$ cat src/rtl/mem_arb_pkg.sv
// Shared types and limits for the memory arbiter: FSM state encoding,
// channel/latency bounds and the performance-counter helper.
package mem_arb_pkg;

  typedef enum logic [1:0] {
    IDLE   = 2'd0,
    ACCESS = 2'd1,
    RESP   = 2'd2
  } arb_state_e;

  localparam int MAX_CH      = 8;
  localparam int MAX_LATENCY = 15;
  localparam int PERF_CNT_W  = 16;

  // Saturating increment so a busy channel's counter sticks at all-ones
  function automatic logic [PERF_CNT_W-1:0] sat_inc(input logic [PERF_CNT_W-1:0] v);
    return (v == {PERF_CNT_W{1'b1}}) ? v : v + PERF_CNT_W'(1);
  endfunction

endpackage

$ cat src/rtl/rr_arbiter.sv
// Combinational round-robin picker: the search starts one past last_grant
// and wraps, returning a one-hot grant and its encoded index.
module rr_arbiter
  import mem_arb_pkg::*;
#(
  parameter int NUM_CH = 2,
  localparam int IDX_W = (NUM_CH > 1) ? $clog2(NUM_CH) : 1
) (
  input  logic [NUM_CH-1:0] req,
  input  logic [IDX_W-1:0]  last_grant,
  output logic [NUM_CH-1:0] grant,
  output logic [IDX_W-1:0]  grant_idx
);

  logic [IDX_W-1:0] pos_s;
  logic             hit_s;
  logic             found_s;

  // First requester at or after last_grant+1 (mod NUM_CH) wins
  always_comb begin
    grant     = '0;
    grant_idx = '0;
    pos_s     = '0;
    hit_s     = 1'b0;
    found_s   = 1'b0;
    for (int i = 1; i <= NUM_CH; i++) begin
      pos_s          = IDX_W'((int'(last_grant) + i) % NUM_CH);
      hit_s          = req[pos_s] & ~found_s;
      grant[pos_s]   = grant[pos_s] | hit_s;
      grant_idx      = hit_s ? pos_s : grant_idx;
      found_s        = found_s | hit_s;
    end
  end

endmodule

$ cat src/rtl/mem_arbiter.sv
// Round-robin arbiter of NUM_CH request channels onto one memory port.
// Optional per-channel grant counters are enabled with MEM_ARB_PERF_EN.
module mem_arbiter
  import mem_arb_pkg::*;
#(
  parameter int NUM_CH  = 2,
  parameter int ADDR_W  = 32,
  parameter int DATA_W  = 32,
  parameter int LATENCY = 1
) (
  input  logic                     clk,
  input  logic                     rst,
  input  logic [NUM_CH-1:0]        req_valid,
  input  logic [NUM_CH-1:0]        req_we,
  input  logic [NUM_CH*ADDR_W-1:0] req_addr,
  input  logic [NUM_CH*DATA_W-1:0] req_wdata,
  output logic [NUM_CH-1:0]        req_ready,
  output logic [NUM_CH-1:0]        resp_valid,
  output logic [DATA_W-1:0]        resp_rdata,
  output logic [ADDR_W-1:0]        mem_addr,
  output logic [DATA_W-1:0]        mem_wdata,
  output logic                     mem_read,
  output logic                     mem_write,
  input  logic [DATA_W-1:0]        mem_rdata
`ifdef MEM_ARB_PERF_EN
  ,
  output logic [NUM_CH*PERF_CNT_W-1:0] perf_grants
`endif
);

  localparam int IDX_W = (NUM_CH > 1) ? $clog2(NUM_CH) : 1;
  localparam int CNT_W = $clog2(LATENCY + 1);

  arb_state_e        state_r;
  arb_state_e        state_nxt_s;
  logic [CNT_W-1:0]  cnt_r;
  logic [IDX_W-1:0]  last_grant_r;
  logic [NUM_CH-1:0] cur_oh_r;
  logic              cur_we_r;
  logic [NUM_CH-1:0] gnt_oh_s;
  logic [IDX_W-1:0]  gnt_idx_s;
  logic              accept_s;
  logic              finish_s;
  logic              sel_we_s;
  logic [ADDR_W-1:0] sel_addr_s;
  logic [DATA_W-1:0] sel_wdata_s;

  rr_arbiter #(.NUM_CH(NUM_CH)) u_rr (
    .req        (req_valid),
    .last_grant (last_grant_r),
    .grant      (gnt_oh_s),
    .grant_idx  (gnt_idx_s)
  );

  assign sel_we_s    = req_we[gnt_idx_s];
  assign sel_addr_s  = req_addr[gnt_idx_s*ADDR_W +: ADDR_W];
  assign sel_wdata_s = req_wdata[gnt_idx_s*DATA_W +: DATA_W];

  // FSM state register
  always_ff @(posedge clk or negedge rst) begin
    if (!rst) begin
      state_r <= IDLE;
    end else begin
      state_r <= state_nxt_s;
    end
  end

  // Next state plus the combinational accept pulse; held off while in reset
  always_comb begin
    state_nxt_s = state_r;
    req_ready   = '0;
    accept_s    = 1'b0;
    finish_s    = 1'b0;
    case (state_r)
      IDLE: begin
        if (rst && (|req_valid)) begin
          req_ready   = gnt_oh_s;
          accept_s    = 1'b1;
          state_nxt_s = ACCESS;
        end else begin
          state_nxt_s = IDLE;
        end
      end
      ACCESS: begin
        if (cnt_r <= CNT_W'(1)) begin
          finish_s    = 1'b1;
          state_nxt_s = RESP;
        end else begin
          state_nxt_s = ACCESS;
        end
      end
      RESP:    state_nxt_s = IDLE;
      default: state_nxt_s = IDLE;
    endcase
  end

  // Transaction datapath: latch on accept, strobe for LATENCY cycles, respond
  always_ff @(posedge clk or negedge rst) begin
    if (!rst) begin
      cnt_r        <= '0;
      last_grant_r <= IDX_W'(NUM_CH - 1);
      cur_oh_r     <= '0;
      cur_we_r     <= 1'b0;
      mem_addr     <= '0;
      mem_wdata    <= '0;
      mem_read     <= 1'b0;
      mem_write    <= 1'b0;
      resp_valid   <= '0;
      resp_rdata   <= '0;
    end else begin
      resp_valid <= '0;
      if (accept_s) begin
        last_grant_r <= gnt_idx_s;
        cur_oh_r     <= gnt_oh_s;
        cur_we_r     <= sel_we_s;
        mem_addr     <= sel_addr_s;
        mem_wdata    <= sel_wdata_s;
        mem_read     <= ~sel_we_s;
        mem_write    <= sel_we_s;
        cnt_r        <= CNT_W'(LATENCY);
      end else if (state_r == ACCESS) begin
        cnt_r <= cnt_r - CNT_W'(1);
        if (finish_s) begin
          mem_read   <= 1'b0;
          mem_write  <= 1'b0;
          resp_valid <= cur_oh_r;
          resp_rdata <= cur_we_r ? '0 : mem_rdata;
        end else begin
          mem_read   <= mem_read;
          mem_write  <= mem_write;
        end
      end else begin
        cnt_r <= cnt_r;
      end
    end
  end

`ifdef MEM_ARB_PERF_EN
  for (genvar g = 0; g < NUM_CH; g++) begin : g_perf
    logic [PERF_CNT_W-1:0] grant_cnt_r;

    // Count accept pulses for this channel
    always_ff @(posedge clk or negedge rst) begin
      if (!rst) begin
        grant_cnt_r <= '0;
      end else if (req_ready[g]) begin
        grant_cnt_r <= sat_inc(grant_cnt_r);
      end else begin
        grant_cnt_r <= grant_cnt_r;
      end
    end

    assign perf_grants[g*PERF_CNT_W +: PERF_CNT_W] = grant_cnt_r;
  end
`endif

endmodule
$ cat config.mk
export PLATFORM = ihp-sg13g2
export DESIGN_NAME = mem_arbiter
export DESIGN_NICKNAME = d
export VERILOG_FILES = /design/src/rtl/mem_arb_pkg.sv /design/src/rtl/rr_arbiter.sv /design/src/rtl/mem_arbiter.sv
export SDC_FILE = /design/constraint.sdc
export NUM_CORES = 1
export LEC_CHECK = 0
export BUFFER_PORTS_ARGS = -buffer_cell sg13g2_buf_2
export CAP_MARGIN = 20
export CORE_ASPECT_RATIO = 1.25
export CORE_MARGIN = 18
export CORE_UTILIZATION = 33
export DETAILED_ROUTE_END_ITERATION = 16
export PLACE_DENSITY = 0.69
export SYNTH_ARGS = -nofsm -noshare
export SYNTH_HDL_FRONTEND = slang
export SYNTH_SLANG_ARGS = --single-unit
export TNS_END_PERCENT = 5
$ cat constraint.sdc
create_clock -name clk -period 1.52 [get_ports clk]
set_input_delay 0.304 -clock clk [delete_from_list [all_inputs] [get_ports clk]]
set_output_delay 0.304 -clock clk [all_outputs]
set_load 0.05 [all_outputs]
==> results of run 1 <==
## logic make-up after synthesis
| group | count (synthesis) | synth area share |
|---|---|---|
| buffers and inverters | 103 | 0.0784 |
| flip-flops | 106 | 0.636 |
| AO/OA/AOI/OAI | 167 | 0.200 |
| AND/OR/NAND/NOR | 77 | 0.0813 |
| multiplexers | 2 | 0.00444 |
## area by class of cell
cell class / instances / area [µm²] / share of cell area
Clock inverter: 6 / 32.7 / 0.00279
Timing Repair Buffer: 339 / 3010 / 0.257
Clock buffer: 17 / 749 / 0.0640
Multi-Input combinational cell: 246 / 2340 / 0.200
Sequential cell: 106 / 5190 / 0.443
Inverter: 71 / 388 / 0.0332
## worst max-delay path by stage
stage               startpoint      endpoint  slack, ns  cells past startpoint
floorplan                  rst  mem_addr[24]       0.33                      5
global placement           rst  mem_wdata[0]       0.08                      5
detailed placement         rst   mem_addr[3]       0.04                      5
CTS                 state_r[1]  req_ready[0]       0.08                      4
global route        state_r[1]  req_ready[0]       0.01                      4
finish              state_r[1]  req_ready[1]       0.12                      4
## state kept, by name, summed over array words and instances, names as in the netlist
name and cells:
last_grant_r 1, mem_wdata 32, resp_valid 2, mem_addr 32, resp_rdata 32, mem_write 1
cur_we_r 1, cur_oh_r 2, mem_read 1, state_r 2
## synthesized netlist by cell type
library cell	instances
o21ai_1	98
nor4_2	2
mux2_1	2
inv_2	1
and2_1	2
inv_1	70
a21o_1	2
buf_2	11
or3_1	1
nor2_1	3
nand2b_1	35
a22oi_1	64
a21oi_1	3
buf_1	21
dfrbpq_1	106
nor2b_1	2
nand2_1	32
## routing by layer
metal	part of all wire	wire length [µm]	track usage	vias to the layer above
Metal2	0.52	11600	0.186	1922
Metal1	-	-	-	2275
Metal3	0.47	10400	0.132	43
Metal4	0.0085	188	0	2
Metal5	0.000045	1	0	-
## metrics by stage
stage	setup slack [ns]	cell area, µm²	std cells	total power, W
floorplan	0.334	8170	455	0.00682
detailed placement	0.0412	10900	762	0.00786
CTS	0.0770	11700	785	0.0103
finish	0.120	11700	785	0.0102
global placement	0.0849	10900	761	0.00783
global route	0.0141	11700	785	0.0106
## worst reg2reg max path, delay by kind of cell (launching register included)
kind            cells  stage delay (ns)
simple gates        2             0.33
flops               1             0.19
buf+inv             3             0.45
compound gates      2             0.15
## power groups by stage
| stage | registers [W] | clock network (W) | logic [W] |
|---|---|---|---|
| floorplan | 0.00620 | 0 | 0.000615 |
| global placement | 0.00505 | 0 | 0.00278 |
| detailed placement | 0.00506 | 0 | 0.00281 |
| CTS | 0.00503 | 0.00244 | 0.00281 |
| global route | 0.00508 | 0.00254 | 0.00296 |
| finish | 0.00503 | 0.00238 | 0.00278 |
==> impl_metrics.csv, run 1 <==
group,metric,value,unit
global_route,grt.overflow.total,0,
outcome,violations,"max-fanout violations",
pwr,p_comb_frac,0.273,
clock_tree,post_cts_resized,0,
logic_synthesis,syn_area,0.00817,mm²
clock_tree,cts_buffers,17,
setup_path,crit_type,"flop to output pin",
timing,setup_violations,0,
timing,max_freq,0.714,GHz
logic_synthesis,ys_seq_area_frac,0.636,
pwr,power.share.clock,0.234,
pwr,power_per_cell_area,870,mW/mm²
global_route,antenna_found_initial,0,
timing,drv_fanout,1,
clock_tree,htree_levels,4,
clock_tree,clock_sinks,106,
setup_path,end_kind,"output pin",
global_route,grt_pass1_vias,4543,
floorplanning,rows,46,
pwr,p_int,0.00722,W
logic_synthesis,synth_area_leaders,"dfrbpq_1 (64%), o21ai_1 (11%), a22oi_1 (8.5%), inv_1 (4.7%), nand2b_1 (3.9%)",
logic_synthesis,yosysWarnings,1,
clock_tree,ctsHoldBuffers,0,
cells_and_area,drive_above_1_share,0.382,
setup_path,worstPathArrival,1.10,ns
logic_synthesis,ys_types,17,
outcome,run_status,"finished, violations left",
clock_tree,cts_setup_buffers,0,
timing,tns,0,ns
min_path,holdPathEnd,"resp_rdata[12]",
job,maxCapViolCount,0,
clock_tree,cts_root_buf,"buf_8",
route,antenna_left,0,
pwr,ir_drop,6.37,mV
floorplanning,die_w,177,µm
global_route,grt_pass1_wl,32.6,mm
floorplanning,dieArea,0.0375,mm²
setup_path,cpLargestDelayFamily,"simple AND/OR/NAND/NOR gates",
timing,finClkSkew,0.00548,ns
cells_and_area,layout_common_cells,"buf_2 (276), dfrbpq_1 (106), o21ai_1 (98)",
cells_and_area,final_common_cell,"buf_2",
pwr,seqPwrFrac,0.493,
clock_tree,clk_latency,0.30,ns
route,routed_wl,22.2,mm
placed_design,place_congestion,0.597,
cells_and_area,syn2layout_area_growth,43.3,%
floorplanning,start_util,0.335,
timing,fin_crit,1.40,ns
logic_synthesis,syn_nets,621,
placed_design,hpwl,18.6,mm
pwr,p_leak,868,nW
floorplanning,nWellTaps,0,
logic_synthesis,synth.top_cell.area_share,0.636,
route,drc,0,
min_path,min_path_type,"input port to flop",
logic_synthesis,synth_top_area_cell,"dfrbpq_1",
cells_and_area,final_util,0.480,
setup_path,worstPathRequired,1.22,ns
cells_and_area,fin_nets,947,
clock_tree,cts_tree,"done",
pwr,p_switching,0.00297,W
timing,hold_ws,0.182,ns
pwr,power.share.switching,0.291,
setup_path,cp-start-kind,"flop",
setup_path,cp_slowest_stage_delay,0.19,ns
setup_path,timing.critical_path.buf_inv,2,
timing,finalCritPeriodShare,0.921,
setup_path,r2r_slack,0.27,ns
timing,hold_viol_final,0,
route,drt-pass1-iter-count,4,
timing,drv_slew,0,
floorplanning,boundaryPins,268,
setup_path,reg2reg_from,"state_r[1]",
placed_design,port_buffers,267,
route,vias,4242,
setup_path,crit_chain,"nand2b_1 -> nor4_2 -> buf_4 -> buf_2",
global_route,grt_max_degree,17,
logic_synthesis,synth_seq_cells,106,
cells_and_area,fillCellCount,1452,
timing,worst_slew_pin_slew,0.226,ns
setup_path,cp_slowest_cell,"dfrbpq_1",
clock_tree,clkTransAtPathRegs,0.03,ns
setup_path,critPathMaxFanout,6,
setup_path,rr_worst_depth,7,
global_route,track_usage,0.0781,
route,drtIter0Drc,177,
floorplanning,core_area,0.0244,mm²
timing,slew_headroom,0.910,
route,routed_via_density,5.40,
clock_tree,cts_buffer_depth,2,
logic_synthesis,syn_avg_cell_area,18.0,µm²
timing,grt_setup_unrepaired,"false",
route,wire_per_inst,28.3,µm
cells_and_area,diodes,0,
min_path,hp-start,"mem_rdata[12]",
min_path,holdPathStages,3,
logic_synthesis,synthCells,455,
floorplanning,die_y,212,µm
setup_path,r2r_end,"mem_addr[0]",
No activity file was read; power rests on OpenSTA's default activity.
==> run 2, diff against run 1 <==
Settings changed: CORE_UTILIZATION 33 to 47, PLACE_DENSITY 0.69 to 0.91.
==> impl_metrics.csv, run 2 (synthesis gave the netlist of run 1 again) <==
group,metric,value,unit
clock_tree,ctsHoldBuffers,0,
setup_path,r2r_slack,0.26,ns
outcome,violations,"max-fanout violations",
outcome,run_status,"finished, violations left",
setup_path,timing.critical_path.buf_inv,2,
clock_tree,clkTransAtPathRegs,0.03,ns
setup_path,cp_slowest_cell,"dfrbpq_1",
pwr,power.share.switching,0.295,
pwr,p_comb_frac,0.276,
pwr,p_leak,423,nW
setup_path,end_kind,"output pin",
floorplanning,nWellTaps,0,
cells_and_area,layout_common_cells,"buf_2 (273), dfrbpq_1 (106), o21ai_1 (98)",
timing,finalCritPeriodShare,0.919,
pwr,seqPwrFrac,0.493,
cells_and_area,final_common_cell,"buf_2",
timing,tns,0,ns
job,maxCapViolCount,0,
setup_path,cp-startpoint,"state_r[1]",
setup_path,r2r_end,"mem_addr[10]",
min_path,holdPathEnd,"resp_rdata[17]",
timing,hold_viol_final,0,
setup_path,cp-start-kind,"flop",
setup_path,crit_chain,"nand2b_1 -> nor4_2 -> buf_1 -> buf_4",
route,routed_via_density,5.75,
setup_path,reg2reg_from,"state_r[1]",
setup_path,cpLargestDelayFamily,"simple AND/OR/NAND/NOR gates",
placed_design,port_buffers,267,
timing,max_freq,0.716,GHz
timing,fin_crit,1.40,ns
setup_path,crit_type,"flop to output pin",
route,routed_wl,23.4,mm
floorplanning,rows,38,
cells_and_area,drive_above_1_share,0.378,
pwr,p_total,0.0102,W
global_route,grt_max_degree,17,
timing,finClkSkew,0.00288,ns
floorplanning,core_area,0.0169,mm²
setup_path,cp_slowest_stage_delay,0.20,ns
setup_path,worstPathArrival,1.09,ns
timing,drv_fanout,1,
clock_tree,clk_latency,0.29,ns
clock_tree,cts_tree,"done",
clock_tree,clock_sinks,106,
pwr,ir_drop,13.2,mV
timing,grt_setup_unrepaired,"false",
clock_tree,htree_levels,4,
floorplanning,dieArea,0.0282,mm²
clock_tree,cts_buffers,17,
pwr,p_int,0.00721,W
floorplanning,boundaryPins,268,
global_route,antenna_found_initial,0,
cells_and_area,reg_top3,"mem_addr (32), mem_wdata (32), resp_rdata (32)",
timing,setup_violations,0,
route,wire_per_inst,29.9,µm
cells_and_area,fillCellCount,771,
min_path,min_path_type,"input port to flop",
min_path,hp-start,"mem_rdata[17]",
placed_design,dpl-instance-area,0.0109,mm²
floorplanning,start_util,0.484,
floorplanning,die_y,183,µm
pwr,p_switching,0.00302,W
clock_tree,cts_root_buf,"buf_8",
global_route,grt_pass1_vias,4535,
route,antenna_left,0,
route,drc,0,
placed_design,place_congestion,0.611,
timing,drv_slew,0,
clock_tree,cts_setup_buffers,0,
global_route,grt_pass1_wl,34.3,mm
route,vias,4493,
setup_path,worstPathRequired,1.22,ns
setup_path,cp.depth,4,
cells_and_area,design_area,0.0117,mm²
cells_and_area,fin_nets,943,
min_path,holdPathStages,3,
cells_and_area,syn2layout_area_growth,42.6,%
global_route,grt.overflow.total,0,
route,drt-pass1-iter-count,4,
setup_path,rr_worst_depth,6,
global_route,track_usage,0.110,
cells_and_area,diodes,0,
pwr,power.share.clock,0.230,
timing,slew_headroom,0.905,
pwr,power_per_cell_area,878,mW/mm²
setup_path,critPathMaxFanout,3,
placed_design,hpwl,19.4,mm
timing,worst_slew_pin_slew,0.238,ns
floorplanning,die_w,154,µm
route,drtIter0Drc,326,
clock_tree,cts_buffer_depth,2,
==> run 2: changes by cell type in the layout (fill, tap and decap cells not counted) <==
cell   before  now
buf_2     276  273
buf_1      59   60
buf_4       2    1
buf_8       3    2
==> run 2: per-stage QoR <==
step / util / std cells / hold WS (ns) / setup slack [ns]
after global placement: 0.643 / 758 / 0.264 / 0.117
after global routing: 0.690 / 781 / 0.166 / 0.0190
final: 0.690 / 781 / 0.184 / 0.123
after floorplan: - / 455 / 0.254 / 0.334
after CTS: 0.689 / 781 / 0.170 / 0.0573
after detailed placement: 0.643 / 758 / 0.272 / 0.0399
==> run 2: power groups by stage <==
stage          Combinational (W)  Clock, W  Sequential, W
2_1_floorplan           0.000615         0        0.00620
3_3_place_gp             0.00275         0        0.00503
3_5_place_dp             0.00282         0        0.00507
4_1_cts                  0.00283   0.00240        0.00505
5_1_grt                  0.00299   0.00251        0.00510
6_report                 0.00283   0.00236        0.00505
==> run 2: cell type report <==
class | count | area [µm²] | share of cell area
Sequential cell | 106 | 5190 | 0.446
Timing Repair Buffer | 335 | 2950 | 0.253
Multi-Input combinational cell | 246 | 2340 | 0.201
Clock buffer | 17 | 749 | 0.0643
Inverter | 71 | 388 | 0.0333
Clock inverter | 6 | 32.7 | 0.00280
==> run 2: tightest hold or removal path, stage by stage <==
cell and delay (ns):
buf_2 0.06, nand2b_1 0.04, o21ai_1 0.05
==> run 2: routing by layer <==
metal / vias to the layer above / GRT usage / wire [µm]
Metal1: 2272 / - / -
Metal2: 2075 / 0.285 / 12300
Metal3: 144 / 0.167 / 10300
Metal4: 2 / 0.00244 / 852
Metal5: - / 0 / 6
==> run 2: worst max path at each step <==
stage                              end  slack, ns
after floorplan           mem_addr[24]       0.33
after global placement    mem_addr[30]       0.12
after detailed placement  mem_addr[28]       0.04
after CTS                 req_ready[0]       0.06
after global routing      req_ready[0]       0.02
final                     req_ready[0]       0.12
==> run 2: what timing repair did <==
item                                    in CTS  in global routing
resized for setup                            0                  1
endpoints found under the setup margin       0                  1
endpoints found under the hold margin        0                  0
==> run 3, diff against run 2 <==
Settings changed: CORE_UTILIZATION 47 to 38, MAX_ROUTING_LAYER set to Metal4, PLACE_DENSITY 0.91 to 0.77.
==> impl_metrics.csv, run 3 (synthesis gave the netlist of run 1 again) <==
group,metric,value,unit
outcome,violations,"max-fanout violations",
clock_tree,htree_levels,4,
pwr,power_per_cell_area,865,mW/mm²
timing,hold_viol_final,0,
cells_and_area,fin_cells,787,
route,drtIter0Drc,149,
global_route,antenna_found_initial,0,
clock_tree,cts_buffer_depth,2,
floorplanning,boundaryPins,268,
setup_path,cp-start-kind,"flop",
global_route,grt.overflow.total,0,
floorplanning,core_area,0.0212,mm²
timing,drv_slew,0,
placed_design,placed_cells,763,
placed_design,hpwl,18.0,mm
global_route,grt_pass1_vias,4511,
timing,finClkSkew,0.00184,ns
timing,setup_violations,0,
global_route,grt_pass1_wl,31.6,mm
clock_tree,clkTransAtPathRegs,0.03,ns
pwr,p_comb_frac,0.274,
pwr,ir_drop,14.0,mV
pwr,seqPwrFrac,0.493,
cells_and_area,fin_nets,949,
cells_and_area,final_util,0.554,
floorplanning,nWellTaps,0,
clock_tree,cts_root_buf,"buf_8",
floorplanning,dieArea,0.0334,mm²
floorplanning,die_y,200,µm
setup_path,critPathMaxFanout,3,
clock_tree,clock_sinks,106,
outcome,run_status,"finished, violations left",
timing,worst_slew_pin_slew,0.224,ns
cells_and_area,reg_top3,"mem_addr (32), mem_wdata (32), resp_rdata (32)",
timing,fin_crit,1.42,ns
floorplanning,start_util,0.385,
cells_and_area,final_common_cell,"buf_2",
pwr,power.share.clock,0.233,
setup_path,worstPathArrival,1.12,ns
cells_and_area,fillCellCount,1171,
clock_tree,clk_latency,0.29,ns
route,vias,4170,
pwr,p_int,0.00723,W
route,antenna_left,0,
floorplanning,rows,43,
setup_path,end_kind,"output pin",
cells_and_area,syn2layout_area_growth,44.0,%
route,wire_per_inst,27.1,µm
route,drt-pass1-iter-count,4,
clock_tree,cts_buffers,17,
cells_and_area,layout_common_cells,"buf_2 (269), dfrbpq_1 (106), o21ai_1 (98)",
global_route,grt_max_degree,17,
timing,grt_setup_unrepaired,"false",
pwr,p_switching,0.00294,W
cells_and_area,multi_input_area,0.00234,mm²
route,routed_wl,21.4,mm
cells_and_area,ff_latch_area,0.00519,mm²
setup_path,crit_type,"flop to output pin",
timing,hold_ws,0.185,ns
clock_tree,cts_tree,"done",
timing,finalCritPeriodShare,0.934,
timing,max_freq,0.704,GHz
setup_path,worstPathRequired,1.22,ns
timing,slew_headroom,0.911,
cells_and_area,drive_above_1_share,0.379,
cells_and_area,diodes,0,
timing,tns,0,ns
route,drc,0,
pwr,p_total,0.0102,W
global_route,track_usage,0.119,
placed_design,place_congestion,0.784,
pwr,p_leak,674,nW
min_path,min_path_type,"input port to flop",
route,routed_via_density,5.30,
floorplanning,die_w,167,µm
pwr,power.share.switching,0.289,
placed_design,port_buffers,267,
timing,drv_fanout,1,
job,maxCapViolCount,0,
run 3: repair_timing:
action,4_1_cts,5_1_grt
resized for setup,0,2
hold buffers,0,0
setup buffers,0,1
endpoints found under the setup margin,0,2
run 3: critical path, stage by stage (launching register included):
cell	delay (ns)
dfrbpq_1	0.19
nand2b_1	0.15
nor4_2	0.17
buf_1	0.16
buf_4	0.15
run 3: area by class of cell:
type,count,share of cell area
inverter,71,0.0330
clock buffer,17,0.0637
timing repair buffer,341,0.260
sequential,106,0.441
clock inverter,6,0.00278
multi-input combinational,246,0.199
run 3: metal layers:
layer / GRT usage / wire (µm) / vias up
Metal1: - / - / 2277
Metal2: 0.202 / 10700 / 1850
Metal3: 0.147 / 10500 / 43
Metal4: 0 / 212 / 0
Metal5: - / 0 / -
run 3: final timing paths:
| path | from | to | slack (ns) | cells past startpoint |
|---|---|---|---|---|
| setup / recovery | state_r[1] | req_ready[0] | 0.10 | 4 |
| hold / removal | mem_rdata[13] | resp_rdata[13] | 0.19 | 3 |
| setup reg to reg | state_r[1] | mem_wdata[8] | 0.32 | 6 |
| hold reg to reg | cur_oh_r[0] | resp_valid[0] | 0.27 | 1 |
| max in group asynchronous | rst | mem_addr[23] | 0.50 | 5 |
| min in group asynchronous | rst | mem_wdata[8] | 0.37 | 2 |
run 3: through the flow:
step | instance area [µm²] | setup slack (ns)
after floorplan | 8170 | 0.334
after global placement | 11000 | 0.167
after detailed placement | 11000 | 0.159
after CTS | 11700 | 0.0390
after global routing | 11800 | 0.0112
final | 11800 | 0.100
run 3: power by group through the flow:
stage                     clock network [W]  logic (W)  registers, W
after global routing                0.00251    0.00296       0.00508
after global placement                    0    0.00277       0.00505
final                               0.00237    0.00279       0.00502
after floorplan                           0   0.000615       0.00620
after detailed placement                  0    0.00280       0.00505
after CTS                           0.00242    0.00281       0.00502
